The PDK used here is IHP SG13G2 with a modified .lib file: the timing, capacitance and power values were changed, while the .lef, .gds and wire RC files are unchanged. All results below are for the modified .lib, and differ from what the original PDK gives.

`src/rtl/change_dispenser.sv`:
```
// Change dispenser: latches cash and ticket category, computes change and
// pays it out one coin per handshake, always choosing the largest available
// denomination from a per-denomination inventory.
module change_dispenser #(
  parameter int                       CASH_W    = 8,
  parameter int                       NCAT      = 3,
  parameter int                       CAT_W     = 2,
  parameter logic [NCAT*CASH_W-1:0]   PRICE_VEC = {8'd15, 8'd12, 8'd8},
  parameter int                       D0        = 10,
  parameter int                       D1        = 5,
  parameter int                       D2        = 2,
  parameter int                       D3        = 1,
  parameter int                       INV_W     = 4,
  parameter int                       INV_INIT  = 4
) (
  input  logic              clk,
  input  logic              rst,
  input  logic              start,
  input  logic              cancel,
  input  logic [CAT_W-1:0]  cat_sel,
  input  logic [CASH_W-1:0] cash,
  output logic              coin_valid,
  output logic [1:0]        coin_idx,
  input  logic              coin_ready,
  output logic              busy,
  output logic              done,
  output logic              shortfall,
  output logic [CASH_W-1:0] short_amt,
  output logic              insufficient,
  input  logic              refill,
  input  logic [1:0]        refill_idx,
  input  logic [INV_W-1:0]  refill_cnt
);

  // Denomination values, index 0 is the largest coin.
  localparam logic [CASH_W-1:0] DEN [4] = '{CASH_W'(D0), CASH_W'(D1), CASH_W'(D2), CASH_W'(D3)};
  localparam logic [INV_W-1:0]  INV_RST = INV_W'(INV_INIT);
  localparam logic [INV_W-1:0]  INV_ONE = INV_W'(1);
  localparam logic [INV_W-1:0]  INV_ZERO = INV_W'(0);

  typedef enum logic [1:0] {
    IDLE  = 2'd0,
    DISP  = 2'd1,
    DONE  = 2'd2,
    SHORT = 2'd3
  } state_t;

  state_t              state_r;
  state_t              state_nx_s;
  logic [CASH_W-1:0]   remaining_r;
  logic [CASH_W-1:0]   short_amt_r;
  logic                insufficient_r;
  logic [INV_W-1:0]    inv_r [4];

  logic [CASH_W-1:0]   price_s;
  logic [CASH_W-1:0]   start_rem_s;
  logic                start_insuff_s;
  logic                sel_found_s;
  logic [1:0]          sel_idx_s;
  logic [CASH_W-1:0]   next_rem_s;

  // Price lookup; categories outside the table cost nothing, so all cash is refunded.
  always_comb begin
    price_s = '0;
    for (int k = 0; k < NCAT; k++) begin
      if (cat_sel == CAT_W'(k)) begin
        price_s = PRICE_VEC[k*CASH_W +: CASH_W];
      end else begin
        price_s = price_s;
      end
    end
  end

  // Change owed at start: full cash on cancel or underpayment, else cash minus price.
  always_comb begin
    start_rem_s    = cash;
    start_insuff_s = 1'b0;
    if (cancel) begin
      start_rem_s    = cash;
      start_insuff_s = 1'b0;
    end else if (cash < price_s) begin
      start_rem_s    = cash;
      start_insuff_s = 1'b1;
    end else begin
      start_rem_s    = cash - price_s;
      start_insuff_s = 1'b0;
    end
  end

  // Largest coin that fits the remainder and is still in stock (lowest index wins).
  always_comb begin
    sel_found_s = 1'b0;
    sel_idx_s   = 2'd0;
    for (int i = 3; i >= 0; i--) begin
      if ((DEN[i] <= remaining_r) && (inv_r[i] != INV_ZERO)) begin
        sel_found_s = 1'b1;
        sel_idx_s   = 2'(i);
      end else begin
        sel_found_s = sel_found_s;
        sel_idx_s   = sel_idx_s;
      end
    end
  end

  assign next_rem_s = remaining_r - DEN[sel_idx_s];

  // Next-state logic of the dispense sequencer.
  always_comb begin
    state_nx_s = state_r;
    case (state_r)
      IDLE: begin
        if (start) begin
          state_nx_s = (start_rem_s != '0) ? DISP : DONE;
        end else begin
          state_nx_s = IDLE;
        end
      end
      DISP: begin
        if (!sel_found_s) begin
          state_nx_s = SHORT;
        end else if (coin_ready && (next_rem_s == '0)) begin
          state_nx_s = DONE;
        end else begin
          state_nx_s = DISP;
        end
      end
      DONE:    state_nx_s = IDLE;
      SHORT:   state_nx_s = IDLE;
      default: state_nx_s = IDLE;
    endcase
  end

  // State register.
  always_ff @(posedge clk or posedge rst) begin
    if (rst) begin
      state_r <= IDLE;
    end else begin
      state_r <= state_nx_s;
    end
  end

  // Transaction datapath and coin inventory; inventory only changes in IDLE
  // (refill) or on a coin handshake, so an offered coin never shifts under the actuator.
  always_ff @(posedge clk or posedge rst) begin
    if (rst) begin
      remaining_r    <= '0;
      short_amt_r    <= '0;
      insufficient_r <= 1'b0;
      for (int i = 0; i < 4; i++) begin
        inv_r[i] <= INV_RST;
      end
    end else begin
      case (state_r)
        IDLE: begin
          if (start) begin
            remaining_r    <= start_rem_s;
            insufficient_r <= start_insuff_s;
            short_amt_r    <= '0;
          end
          if (refill) begin
            inv_r[refill_idx] <= refill_cnt;
          end
        end
        DISP: begin
          if (sel_found_s) begin
            if (coin_ready) begin
              remaining_r        <= next_rem_s;
              inv_r[sel_idx_s]   <= inv_r[sel_idx_s] - INV_ONE;
            end
          end else begin
            short_amt_r <= remaining_r;
          end
        end
        default: begin
        end
      endcase
    end
  end

  assign coin_valid   = (state_r == DISP) && sel_found_s;
  assign coin_idx     = (state_r == DISP) ? sel_idx_s : 2'd0;
  assign busy         = (state_r != IDLE);
  assign done         = (state_r == DONE);
  assign shortfall    = (state_r == SHORT);
  assign short_amt    = short_amt_r;
  assign insufficient = insufficient_r;

endmodule

```
`config.mk`:
```
export PLATFORM = ihp-sg13g2
export DESIGN_NAME = change_dispenser
export DESIGN_NICKNAME = d
export VERILOG_FILES = /design/src/rtl/change_dispenser.sv
export SDC_FILE = /design/constraint.sdc
export NUM_CORES = 1
export LEC_CHECK = 0
export ABC_AREA = 1
export BUFFER_PORTS_ARGS = -buffer_cell sg13g2_buf_1
export CORE_ASPECT_RATIO = 1.4
export CORE_MARGIN = 22
export CORE_UTILIZATION = 30
export CTS_BUF_LIST = sg13g2_buf_4 sg13g2_buf_8
export CTS_CLUSTER_SIZE = 7
export DETAILED_ROUTE_END_ITERATION = 10
export GPL_TIMING_DRIVEN = 0
export LIB_FILES = /design/modified/sg13g2_stdcell_typ_1p20V_25C.lib
export SETUP_SLACK_MARGIN = 0.02
export SLEW_MARGIN = 10
export SYNTH_ARGS = -nofsm -noshare
export SYNTH_HDL_FRONTEND = slang
export SYNTH_SLANG_ARGS = --single-unit
```
`constraint.sdc`:
```
create_clock -name clk -period 4.48 [get_ports clk]
set_input_delay 0.672 -clock clk [delete_from_list [all_inputs] [get_ports clk]]
set_output_delay 0.672 -clock clk [all_outputs]
set_load 0.03 [all_outputs]
```
`ihp-sg13g2_excerpts/config.mk`:
```
# Excerpt of ihp-sg13g2/config.mk
# A value set with ?= is a default, which the design's own settings replace.
export DONT_USE_CELLS += \
sg13g2_lgcp_1 \
sg13g2_sighold \
sg13g2_slgcp_1 \
sg13g2_dfrbp_2
export IO_PLACER_V ?= Metal2
export IO_PLACER_H ?= Metal3
export MIN_ROUTING_LAYER    ?= Metal2
export MAX_ROUTING_LAYER    ?= Metal5
```
`ihp-sg13g2_excerpts/tech.lef`:
```
# Excerpt of ihp-sg13g2/lef/sg13g2_tech.lef
LAYER Metal2
  TYPE ROUTING ;
  DIRECTION VERTICAL ;
  PITCH 0.48 ;
  WIDTH 0.20 ;
END Metal2
LAYER Metal3
  TYPE ROUTING ;
  DIRECTION HORIZONTAL ;
  PITCH 0.42 ;
  WIDTH 0.20 ;
END Metal3
LAYER Metal4
  TYPE ROUTING ;
  DIRECTION VERTICAL ;
  PITCH 0.48 ;
  WIDTH 0.20 ;
END Metal4
LAYER Metal5
  TYPE ROUTING ;
  DIRECTION HORIZONTAL ;
  PITCH 0.42 ;
  WIDTH 0.20 ;
END Metal5
# Excerpt of ihp-sg13g2/lef/sg13g2_stdcell.lef
SITE CoreSite
  CLASS CORE ;
  SIZE 0.48 BY 3.78 ;
END CoreSite
```
`ihp-sg13g2_excerpts/setRC.tcl`:
```
# Excerpt of ihp-sg13g2/setRC.tcl
# Resistance in kohm and capacitance in pF, per um of wire. Final timing uses extracted values instead.
set_layer_rc -layer Metal2 -resistance 2.53519E-03 -capacitance 1.69121E-04
set_layer_rc -layer Metal3 -resistance 1.54329E-03 -capacitance 1.82832E-04
set_layer_rc -layer Metal4 -resistance 6.31424E-04 -capacitance 1.66454E-04
set_layer_rc -layer Metal5 -resistance 6.84051E-04 -capacitance 8.57431E-05
set_wire_rc -signal -resistance 2.07259E-03 -capacitance 1.73072E-04
set_wire_rc -clock -resistance 2.48603E-03 -capacitance 1.44812E-04
```
`ihp-sg13g2_excerpts/modified/cells.lib`:
```
/* modified .lib (not the original values) */
/* An excerpt, not the whole library; the values are the modified ones that the flow read. It holds,
   for a selection of cell families, the type with the most total area after synthesis of run 1.
   Some cells of the worst setup path after synthesis of run 1 are included. Delay tables are given
   for some arcs of that path, cut to the rows and columns near its slews and loads. Of an arc's
   conditions, only those that set its delay on the path are kept. Further tables are examples, with
   their first few index points only. Other cells, attributes and tables are omitted. */
/* /design/modified/sg13g2_stdcell_typ_1p20V_25C.lib (modified) */
library (sg13g2_stdcell_typ_1p20V_25C) {
  delay_model : table_lookup;
  capacitive_load_unit (1,pf);
  leakage_power_unit : "1pW";
  time_unit : "1ns";
  voltage_unit : "1V";
  input_threshold_pct_fall : 50;
  input_threshold_pct_rise : 50;
  nom_voltage : 1.2;
  output_threshold_pct_fall : 50;
  output_threshold_pct_rise : 50;
  slew_lower_threshold_pct_fall : 20;
  slew_lower_threshold_pct_rise : 20;
  slew_upper_threshold_pct_fall : 80;
  slew_upper_threshold_pct_rise : 80;
  power_lut_template (POWER_7x7ds1) {
    variable_1 : input_transition_time;
    variable_2 : total_output_net_capacitance;
  }
  lu_table_template (TIMING_DELAY_7x7ds1) {
    variable_1 : input_net_transition;
    variable_2 : total_output_net_capacitance;
  }
  power_lut_template (passive_POWER_7x1ds1) {
    variable_1 : input_transition_time;
  }
  cell (sg13g2_a21oi_1) {
    area : 9.072;
    cell_leakage_power : 136.228;
    pin (Y) {
      direction : "output";
      function : "!((A1*A2)+B1)";
      timing () {
        related_pin : "A1";
        timing_sense : negative_unate;
        timing_type : combinational;
        cell_rise (TIMING_DELAY_7x7ds1) {
          index_1 ("0.0186, 0.0966");
          index_2 ("0.001, 0.0234");
          values ( \
            "0.064267, 0.244823", \
            "0.0995275, 0.289292" \
          );
        }
      }
    }
    pin (A1) {
      direction : "input";
      capacitance : 0.00241114;
    }
    pin (A2) {
      direction : "input";
      capacitance : 0.00243959;
    }
    pin (B1) {
      direction : "input";
      capacitance : 0.00230263;
    }
  }
  cell (sg13g2_and2_1) {
    area : 9.072;
    cell_leakage_power : 154.123;
    pin (X) {
      direction : "output";
      function : "(A*B)";
      timing () {
        related_pin : "A";
        timing_sense : positive_unate;
        timing_type : combinational;
        cell_fall (TIMING_DELAY_7x7ds1) {
          index_1 ("0.0186, 0.0966");
          index_2 ("0.001, 0.0234");
          values ( \
            "0.0772413, 0.153848", \
            "0.123214, 0.201731" \
          );
        }
      }
    }
    pin (A) {
      direction : "input";
      capacitance : 0.00272054;
    }
    pin (B) {
      direction : "input";
      capacitance : 0.00271365;
    }
  }
  cell (sg13g2_buf_1) {
    area : 7.2576;
    cell_leakage_power : 159.96;
    pin (X) {
      direction : "output";
      function : "A";
      timing () {
        related_pin : "A";
        timing_sense : positive_unate;
        timing_type : combinational;
        cell_rise (TIMING_DELAY_7x7ds1) {
          index_1 ("0.0186, 0.0966, 0.174");
          index_2 ("0.001, 0.0234, 0.039");
          values ( \
            "0.0750484, 0.174126, 0.239925", \
            "0.125291, 0.225334, 0.291241", \
            "0.15672, 0.257876, 0.323658" \
          );
        }
      }
    }
    pin (A) {
      direction : "input";
      capacitance : 0.00217285;
    }
  }
  cell (sg13g2_dfrbpq_1) {
    area : 48.9888;
    cell_leakage_power : 617.724;
    pin (Q) {
      direction : "output";
      function : "IQ";
      timing () {
        related_pin : "CLK";
        timing_sense : non_unate;
        timing_type : rising_edge;
        cell_rise (TIMING_DELAY_7x7ds1) {
          index_1 ("0.0186, 0.0966");
          index_2 ("0.001, 0.0234, 0.039");
          values ( \
            "0.24072, 0.341196, 0.407903", \
            "0.29858, 0.399941, 0.466826" \
          );
        }
      }
    }
    pin (CLK) {
      direction : "input";
      capacitance : 0.00207726;
      internal_power () {
        rise_power (passive_POWER_7x1ds1) {
          index_1 ("0.0186, 0.0966");
          values ( \
            "0.0215413, 0.020788" \
          );
        }
      }
    }
    pin (D) {
      direction : "input";
      capacitance : 0.00106471;
    }
    pin (RESET_B) {
      direction : "input";
      capacitance : 0.00381499;
    }
    ff (IQ,IQN) {
      clear : "RESET_B'";
      clocked_on : "CLK";
      next_state : "D";
    }
  }
  cell (sg13g2_inv_1) {
    area : 5.4432;
    cell_leakage_power : 74.9738;
    pin (Y) {
      direction : "output";
      function : "!(A)";
      timing () {
        related_pin : "A";
        timing_sense : negative_unate;
        timing_type : combinational;
        cell_fall (TIMING_DELAY_7x7ds1) {
          index_1 ("0.0966, 0.174");
          index_2 ("0.001, 0.0234");
          values ( \
            "0.0531768, 0.157919", \
            "0.0675451, 0.203539" \
          );
        }
      }
      internal_power () {
        related_pin : "A";
        rise_power (POWER_7x7ds1) {
          index_1 ("0.0186, 0.0966, 0.174");
          index_2 ("0.001, 0.0234, 0.039");
          values ( \
            "0.00239902, 0.003085, 0.00307556", \
            "0.00239831, 0.00270314, 0.00282427", \
            "0.00268821, 0.00261514, 0.00268831" \
          );
        }
      }
    }
    pin (A) {
      direction : "input";
      capacitance : 0.00226529;
    }
  }
  cell (sg13g2_nand2_1) {
    area : 7.2576;
    cell_leakage_power : 56.8719;
    pin (Y) {
      direction : "output";
      function : "!(A*B)";
      timing () {
        related_pin : "B";
        timing_sense : negative_unate;
        timing_type : combinational;
        cell_fall (TIMING_DELAY_7x7ds1) {
          index_1 ("0.0186, 0.0966, 0.174");
          index_2 ("0.001, 0.0234");
          values ( \
            "0.0333079, 0.121766", \
            "0.0567097, 0.156807", \
            "0.0702726, 0.186541" \
          );
        }
      }
      internal_power () {
        related_pin : "B";
        rise_power (POWER_7x7ds1) {
          index_1 ("0.0186, 0.0966, 0.174");
          index_2 ("0.001, 0.0234, 0.039");
          values ( \
            "0.00226342, 0.00243461, 0.00240597", \
            "0.00208641, 0.00227666, 0.00228269", \
            "0.0022214, 0.0022051, 0.00224816" \
          );
        }
      }
    }
    pin (A) {
      direction : "input";
      capacitance : 0.0032611;
    }
    pin (B) {
      direction : "input";
      capacitance : 0.00336528;
    }
  }
  cell (sg13g2_nor2_1) {
    area : 7.2576;
    cell_leakage_power : 95.362;
    pin (Y) {
      direction : "output";
      function : "!(A+B)";
      timing () {
        related_pin : "A";
        timing_sense : negative_unate;
        timing_type : combinational;
        cell_rise (TIMING_DELAY_7x7ds1) {
          index_1 ("0.0186, 0.0966");
          index_2 ("0.001, 0.0234");
          values ( \
            "0.0444648, 0.183292", \
            "0.0695472, 0.216282" \
          );
        }
      }
    }
    pin (A) {
      direction : "input";
      capacitance : 0.00304068;
    }
    pin (B) {
      direction : "input";
      capacitance : 0.00291906;
    }
  }
  cell (sg13g2_o21ai_1) {
    area : 9.072;
    cell_leakage_power : 146.902;
    pin (Y) {
      direction : "output";
      function : "!((A1+A2)*B1)";
      timing () {
        related_pin : "B1";
        timing_sense : negative_unate;
        timing_type : combinational;
        when : "(!A1 * A2)";
        cell_rise (TIMING_DELAY_7x7ds1) {
          index_1 ("0.0186, 0.0966");
          index_2 ("0.001, 0.0234");
          values ( \
            "0.0419381, 0.166181", \
            "0.0799872, 0.23561" \
          );
        }
      }
    }
    pin (A1) {
      direction : "input";
      capacitance : 0.0030344;
    }
    pin (A2) {
      direction : "input";
      capacitance : 0.00300654;
    }
    pin (B1) {
      direction : "input";
      capacitance : 0.00288867;
    }
  }
  cell (sg13g2_xnor2_1) {
    area : 14.5152;
    cell_leakage_power : 257.092;
    pin (Y) {
      direction : "output";
      function : "!(A^B)";
      timing () {
        related_pin : "B";
        timing_sense : positive_unate;
        timing_type : combinational;
        when : "A";
        cell_fall (TIMING_DELAY_7x7ds1) {
          index_1 ("0.0186, 0.0966");
          index_2 ("0.001, 0.0234");
          values ( \
            "0.0956801, 0.217043", \
            "0.138264, 0.262836" \
          );
        }
      }
    }
    pin (A) {
      direction : "input";
      capacitance : 0.00466609;
    }
    pin (B) {
      direction : "input";
      capacitance : 0.0042233;
    }
  }
}
```
(results with the modified .lib)
# [Use of the excerpt's cells after synthesis of run 1]
[synth_cells_by_type] cell="dfrbpq_1" n=35 total_area_um2=1714.6
[synth_cells_by_type] cell="nand2_1" n=120 total_area_um2=870.9
[synth_cells_by_type] cell="inv_1" n=63 total_area_um2=342.9
[synth_cells_by_type] cell="nor2_1" n=31 total_area_um2=225.0
[synth_cells_by_type] cell="o21ai_1" n=21 total_area_um2=190.5
[synth_cells_by_type] cell="a21oi_1" n=18 total_area_um2=163.3
[synth_cells_by_type] cell="xnor2_1" n=4 total_area_um2=58.1
[synth_cells_by_type] cell="buf_1" n=5 total_area_um2=36.3
[synth_cells_by_type] cell="and2_1" n=2 total_area_um2=18.1
[synth_cells_by_type] cell="other types (18)" n=116 total_area_um2=1193.6
[synth_cells_by_type] cell="total" n=415 total_area_um2=4813.3

# [Slew, load and delay along the worst setup path after synthesis of run 1]
# No wires, ideal clock.
[synth_launch] path_type="input to register" input_arrival_ns=0.6720
[synth_path_arcs] cell="inv_1" arc="A->Y" edge_in_out="fall->rise" input_transition_ns=0.0000 load_pF=0.0089 cell_delay_ns=0.0491
[synth_path_arcs] cell="nor2_2" arc="B->Y" edge_in_out="rise->fall" input_transition_ns=0.0539 load_pF=0.0123 cell_delay_ns=0.0500
[synth_path_arcs] cell="o21ai_1" arc="B1->Y" edge_in_out="fall->rise" input_transition_ns=0.0348 load_pF=0.0023 cell_delay_ns=0.0575
[synth_path_arcs] cell="inv_1" arc="A->Y" edge_in_out="rise->fall" input_transition_ns=0.0982 load_pF=0.0057 cell_delay_ns=0.0755
[synth_path_arcs] cell="nor2_1" arc="B->Y" edge_in_out="fall->rise" input_transition_ns=0.0519 load_pF=0.0076 cell_delay_ns=0.0906
[synth_path_arcs] cell="nand2_1" arc="A->Y" edge_in_out="rise->fall" input_transition_ns=0.0904 load_pF=0.0059 cell_delay_ns=0.0718
[synth_path_arcs] cell="and2_1" arc="A->X" edge_in_out="fall->fall" input_transition_ns=0.0550 load_pF=0.0056 cell_delay_ns=0.1148
[synth_path_arcs] cell="nand2_1" arc="A->Y" edge_in_out="fall->rise" input_transition_ns=0.0419 load_pF=0.0033 cell_delay_ns=0.0344
[synth_path_arcs] cell="nand2_1" arc="A->Y" edge_in_out="rise->fall" input_transition_ns=0.0270 load_pF=0.0103 cell_delay_ns=0.0690
[synth_path_arcs] cell="inv_1" arc="A->Y" edge_in_out="fall->rise" input_transition_ns=0.0689 load_pF=0.0066 cell_delay_ns=0.0708
[synth_path_arcs] cell="nand3_1" arc="A->Y" edge_in_out="rise->fall" input_transition_ns=0.0594 load_pF=0.0074 cell_delay_ns=0.0932
[synth_path_arcs] cell="xnor2_1" arc="B->Y" edge_in_out="fall->fall" input_transition_ns=0.0860 load_pF=0.0056 cell_delay_ns=0.1578
[synth_path_arcs] cell="nor2_1" arc="A->Y" edge_in_out="fall->rise" input_transition_ns=0.0725 load_pF=0.0070 cell_delay_ns=0.1006
[synth_path_arcs] cell="nand2_1" arc="B->Y" edge_in_out="rise->fall" input_transition_ns=0.0860 load_pF=0.0032 cell_delay_ns=0.0633
[synth_path_arcs] cell="nand2_1" arc="A->Y" edge_in_out="fall->rise" input_transition_ns=0.0489 load_pF=0.0033 cell_delay_ns=0.0364
[synth_path_arcs] cell="nand2_1" arc="A->Y" edge_in_out="rise->fall" input_transition_ns=0.0439 load_pF=0.0032 cell_delay_ns=0.0450
[synth_path_arcs] cell="nand2_1" arc="A->Y" edge_in_out="fall->rise" input_transition_ns=0.0516 load_pF=0.0011 cell_delay_ns=0.0302
[synth_path_end] t_arrival_ns=1.8820 t_required_ns=4.2978 setup_slack_ns=2.4158

(results with the modified .lib)
==> results of run 1 <==
==> worst max-delay path: stages, from the launching register on <==
cell      delay [ps]
dfrbpq_1         300
inv_1            100
nor2_1            80
buf_1            170
buf_1            320
inv_2            210
buf_1            240
buf_1            310
nor2_1           110
buf_1            250
==> cell type report <==
| type | count | area [um^2] |
|---|---|---|
| inverter | 70 | 405 |
| fill | 1108 | 10300 |
| multi-input combinational | 304 | 2640 |
| buffer | 6 | 50.8 |
| clock inverter | 5 | 27.2 |
| clock buffer | 9 | 212 |
| timing repair buffer | 49 | 356 |
| sequential | 35 | 1710 |
==> flip-flops by register name, indices dropped and copies added (netlist names) <==
signal	cells
insufficient	1
remaining_r	8
inv_r	16
short_amt	8
state_r	2
==> cell usage in the layout (no fill, tap or decap) <==
cell      count
nand2_1     120
inv_1        68
buf_1        54
dfrbpq_1     35
nand3_1      34
nor2_1       31
o21ai_1      21
a21oi_1      18
nand4_1      13
nand2_2      11
nand2b_1     10
nor2_2        9
buf_8         9
a22oi_1       8
nor2b_1       7
inv_2         4
xnor2_1       4
a21o_1        4
inv_4         3
a221oi_1      3
nor2b_2       2
nor3_2        2
nor3_1        2
and2_1        2
a21oi_2       1
nand3b_1      1
buf_4         1
nor4_1        1
==> worst max path at each step <==
stage                    start          end  cells past startpoint
global placement    state_r[0]  coin_idx[0]                      7
floorplan           cat_sel[1]   state_r[1]                     17
global route        state_r[0]  coin_idx[0]                      9
detailed placement  state_r[0]  coin_idx[0]                      9
CTS                 state_r[0]  coin_idx[0]                      9
finish              state_r[0]  coin_idx[0]                      9
==> where the power goes <==
group          internal (mW)  total (mW)  switching (mW)
Clock                  0.195       0.274          0.0786
Combinational          0.347       0.933           0.586
Sequential              1.23        1.31          0.0742
Total                   1.77        2.51           0.739
==> kinds of logic after synthesis <==
family | after synthesis
AND/OR/NAND/NOR | 245
flip-flops | 35
buffers and inverters | 76
XOR/XNOR | 4
AO/OA/AOI/OAI | 55
==> metal layers <==
| metal | GRT usage, % | part of all wire, % | vias to the layer above |
|---|---|---|---|
| Metal1 | - | - | 1480 |
| Metal5 | 0 | 0.10 | - |
| Metal2 | 15.1 | 54 | 1303 |
| Metal4 | 0.0639 | 6.3 | 2 |
| Metal3 | 6.83 | 39 | 114 |
==> through the flow <==
| stage | instances | util, % | power, mW | setup slack, ps |
|---|---|---|---|---|
| 5_1_grt | 478 | 34.4 | 2.65 | 1220 |
| 3_3_place_gp | 451 | 32.3 | 2.20 | 2110 |
| 4_1_cts | 478 | 34.4 | 2.51 | 1400 |
| 3_5_place_dp | 464 | 32.9 | 2.24 | 1740 |
| 6_report | 478 | 34.4 | 2.51 | 1440 |
| 2_1_floorplan | 415 | - | 1.99 | 2420 |
==> metrics, run 1 <==
Metal2 Routed Length=5830 um; worst endpoint required time=3810 ps; final worst clock skew=3.79 ps; antenna violations before repair=0; final max-slew violation count=0; hold buffer count at CTS=0; initial standard-cell utilization of the core=30.6%; number of placement rows=39; power density over the cells=465 nW/um^2; count of TritonRoute iterations in the first routing pass=5; number of buffers added for setup after CTS=0; Die Width=around 150 um; cts bufs inserted=9; clock tree from TritonCTS=done; drt drc=0; Wirelength per Cell=22.4 um; Final Hold Violating Endpoints=0; maximum level of the CTS H-tree=3; post-synth design cell area=slightly below 5000 um^2; reg2reg setup slack=roughly 2000 ps; instance area after placement=5170 um^2; Hold Startpoint=inv_r[6]; number of synthesized register bits=35; Port Buffers=36; via count of the first global-routing pass=approximately 2700; simple-gate share of the synthesized area=42.3%; result of the run=completed; WHS Path Cells=2; 1st-iter DRT viols=210; core region area=15700 um^2; period utilisation layout=67.8%; Final setup violation count=0; mean instance size in the synthesized netlist=11.6 um^2; detailed placement HPWL=just under 9000 um; global-route wire length before repair=17100 um; mux cell area share after synthesis=0%; number of library cell types mapped by synthesis=27; final hold slack=422 ps; net total in the final layout=497; total negative slack for setup checks=0 ps; critical path type=reg -> out; fraction of final layout cells with drive strength greater than 1=8.79%; portion of synthesized cell area occupied by the leading cell type=35.6%; clock slew at the register clock pins of the worst setup and hold paths=40 ps; number of nets in the synthesized netlist=437; leakage power of the design=670 nW; endpoint of the worst hold path=inv_r[6]; diode insertion count for antenna repair=0; Register-to-Register Path Depth=13; synthesized-area fraction occupied by xor and xnor cells=1.21%; unrepaired setup endpoints after global routing=no; Least-Margin Pin Slew=318 ps; amount of wire on Metal4 after detailed routing=~680 um; Die Height=194 um; leading cell types by total area after synthesis=dfrbpq_1, nand2_1, inv_1; number of cells produced by synthesis=415; final worst path period need=3040 ps; Slew HR=between 80% and 90%; maximum number of pins on one net before global-route repair=9; highest net fanout along the worst path=8; Crit. End Element=output pin; post-route cell area=about 5400 um^2; ys flop type=dfrbpq_1; post-cts resize count=0; f_max=329 MHz; worst skew pair latency=270 ps; residual overflow from global routing=0; final routed wirelength across all metal layers=10700 um; FF-to-FF End=short_amt[4]; yosys warns=1; commonest cells in the synthesized netlist=nand2_1, inv_1, dfrbpq_1; last weighted congestion value of the routability-driven placer=0.491; wire length on Metal3=~4200 um; well tap count=0; Peak VDD IR=approximately 5300 uV; number of clock sinks=35; Antenna Violating Nets Remaining=0; critical register-to-register path startpoint=remaining_r[5]; Critical Path Start Type=flip-flop; worst hold path class=reg -> reg; compound-cell area share of the yosys netlist=11.4%; post-synthesis cell type with the largest combined area=dfrbpq_1; Layout Area Growth over Synthesis=12.4%; cell with the most instances after synthesis=nand2_1; vias per std cell=6.06; CTS Root Buffer Type=buf_8; number of primary I/O pins=37; DR vias=~2900; Worst Path Arrival=2360 ps; pins over their fanout limit=0; reported max-cap violation count=0; largest family of logic cells by synthesized area=simple AND/OR/NAND/NOR gates; Max clock buf depth=2; Global Route Usage Sum=5.25%; full die area=roughly 30000 um^2; register area share after synthesis=between 30% and 40%
(Power assumes the default switching activity.)
==> run 2: changes to the inputs <==
==> constraint.sdc (replaced) <==
create_clock -name clk -period 2.8 [get_ports clk]
set_input_delay 0.42 -clock clk [delete_from_list [all_inputs] [get_ports clk]]
set_output_delay 0.42 -clock clk [all_outputs]
set_load 0.03 [all_outputs]
(results with the modified .lib)
==> metrics, run 2 (synthesis gave the netlist of run 1 again) <==
result of the run=completed; clock slew at the register clock pins of the worst setup and hold paths=40 ps (about the same); amount of wire on Metal4 after detailed routing=545 um (-19%); fill cell count=1111 (+0.27%); core region area=15700 um^2 (unchanged); cell-internal power=2.84 mW (+60%); DR vias=2906 (+0.24%); well tap count=0 (unchanged); cts bufs inserted=9 (unchanged); Critical Path Start Type=flip-flop; total negative slack for setup checks=0 ps (unchanged); most frequent standard cell in the layout excluding fill and tap cells=nand2_1; clock network fraction of design power=10.9% (about the same); global-route wire length before repair=17000 um (about the same); f_max=390 MHz; Slew HR=87.1% (-0.22 points); power density over the cells=744 nW/um^2 (+60%); highest net fanout along the worst path=8 (unchanged); fraction of final layout cells with drive strength greater than 1=9.21% (+0.42 points); instance area after placement=5170 um^2 (unchanged); final routed wirelength across all metal layers=10700 um (about the same); full die area=29300 um^2 (unchanged); Wirelength per Cell=22.4 um (about the same); Max clock buf depth=2 (unchanged); antenna violations before repair=0 (unchanged); Antenna Violating Nets Remaining=0 (unchanged); Metal2 Routed Length=5990 um (+2.8%); count of TritonRoute iterations in the first routing pass=5 (unchanged); final worst path period need=2560 ps; via count of the first global-routing pass=2705 (-0.037%); number of primary I/O pins=37 (unchanged); maximum number of pins on one net before global-route repair=9 (unchanged); last weighted congestion value of the routability-driven placer=0.491 (unchanged); Layout Area Growth over Synthesis=12.4% (about the same); net total in the final layout=497 (unchanged); Final Hold Violating Endpoints=0 (unchanged); number of clock sinks=35 (unchanged); reg2reg setup slack=310 ps (-1690 ps); endpoint of the worst hold path=inv_r[6]; hold buffer count at CTS=0 (unchanged); diode insertion count for antenna repair=0 (unchanged); final design utilization=34.5% (about the same); Die Width=151 um (unchanged); vias per std cell=6.08 (+0.24%); Hold Startpoint=inv_r[6]; switching power of the nets=1.18 mW (+60%); wire length on Metal3=4160 um (-1.0%); Worst Path Arrival=2140 ps (-220 ps); final hold slack=421 ps (-0.356 ps); Least-Margin Pin Slew=324 ps (+5.63 ps); Crit. End Element=output pin; total power=4.03 mW (+60%); worst hold path class=reg -> reg; pins over their fanout limit=0 (unchanged); initial standard-cell utilization of the core=30.6% (unchanged); sequential cell fraction of total power=51.9% (about the same); Peak VDD IR=8470 uV (+61%); combinational share of power=37.2% (about the same); commonest cells after routing, fill and taps aside=nand2_1, inv_1, buf_1, dfrbpq_1, nand3_1; drt drc=0 (unchanged); final worst clock skew=3.74 ps (-0.0516 ps); maximum level of the CTS H-tree=3 (unchanged); worst endpoint required time=2380 ps (-1430 ps); switching power as a share of total power=29.4% (about the same); clock tree from TritonCTS=done; Port Buffers=36 (unchanged); residual overflow from global routing=0 (unchanged); unrepaired setup endpoints after global routing=no; post-route cell area=5410 um^2 (about the same); critical register-to-register path startpoint=remaining_r[5]; number of flip-flops under the largest register name=16 (unchanged); number of placement rows=39 (unchanged); period utilisation layout=91.6%; number of buffers added for setup after CTS=0 (unchanged); detailed placement HPWL=8780 um (unchanged); register bank with the most flops=inv_r; Register-to-Register Path Depth=13 (unchanged); FF-to-FF End=short_amt[4]; leakage power of the design=670 nW (about the same); critical path type=reg -> out; reported max-cap violation count=0 (unchanged); Die Height=194 um (unchanged); Global Route Usage Sum=5.25% (unchanged); 1st-iter DRT viols=228 (+8.6%); Final setup violation count=0 (unchanged); CTS Root Buffer Type=buf_8; WHS Path Cells=2 (unchanged); worst skew pair latency=270 ps (about the same); final max-slew violation count=0 (unchanged)
## run 2: changes by cell type in the layout (fill, tap and decap cells not counted)
cell / change
buf_1: -2
buf_2: +2
## run 2: stage by stage
step                worst slack, ps  instances
finish                          236        478
global route                   37.4        478
CTS                             110        478
detailed placement              314        464
global placement                584        451
floorplan                       807        415
## run 2: power groups by stage
stage	Clock [mW]	Combinational, mW	Sequential [mW]
final	0.437	1.50	2.09
after global routing	0.470	1.66	2.11
after CTS	0.447	1.49	2.09
after detailed placement	0	1.47	2.11
after global placement	0	1.41	2.11
after floorplan	0	1.07	2.12
## run 2: worst max-delay path, stage by stage (launching register included)
cell and delay [ps]:
dfrbpq_1 300, inv_1 100, nor2_1 80, buf_1 170
buf_2 250, inv_2 160, buf_1 230, buf_2 260
nor2_1 90, buf_1 250
## run 2: timing repair
item | CTS | global route
gates resized for setup | 1 | 1
setup endpoints to repair | 1 | 1
gates cloned | 0 | 0
## run 2: worst max-delay path by stage
stage | start | endpoint | slack (ps) | depth (start not counted)
after global routing | remaining_r[5] | short_amt[0] | 40 | 13
after detailed placement | state_r[0] | coin_idx[0] | 310 | 9
after global placement | remaining_r[5] | inv_r[14] | 580 | 13
final | state_r[0] | coin_idx[0] | 240 | 9
after floorplan | remaining_r[5] | inv_r[7] | 810 | 17
after CTS | state_r[0] | coin_idx[0] | 110 | 9
## run 2: final cells by class
cell class                      count  area (um^2)  share of cell area [%]
Clock buffer                        9          212                    3.92
Inverter                           70          405                    7.48
Clock inverter                      5         27.2                   0.503
Sequential cell                    35         1710                    31.7
Timing Repair Buffer               49          359                    6.64
Buffer                              6         50.8                   0.939
Multi-Input combinational cell    304         2640                    48.8
## run 2: per-layer routing
layer | global-route usage [%] | up-vias | part of all wire [%]
Metal1 | - | 1477 | -
Metal2 | 15.1 | 1321 | 56
Metal3 | 6.83 | 101 | 39
Metal4 | 0.0639 | 7 | 5.1
Metal5 | 0 | - | 0.21
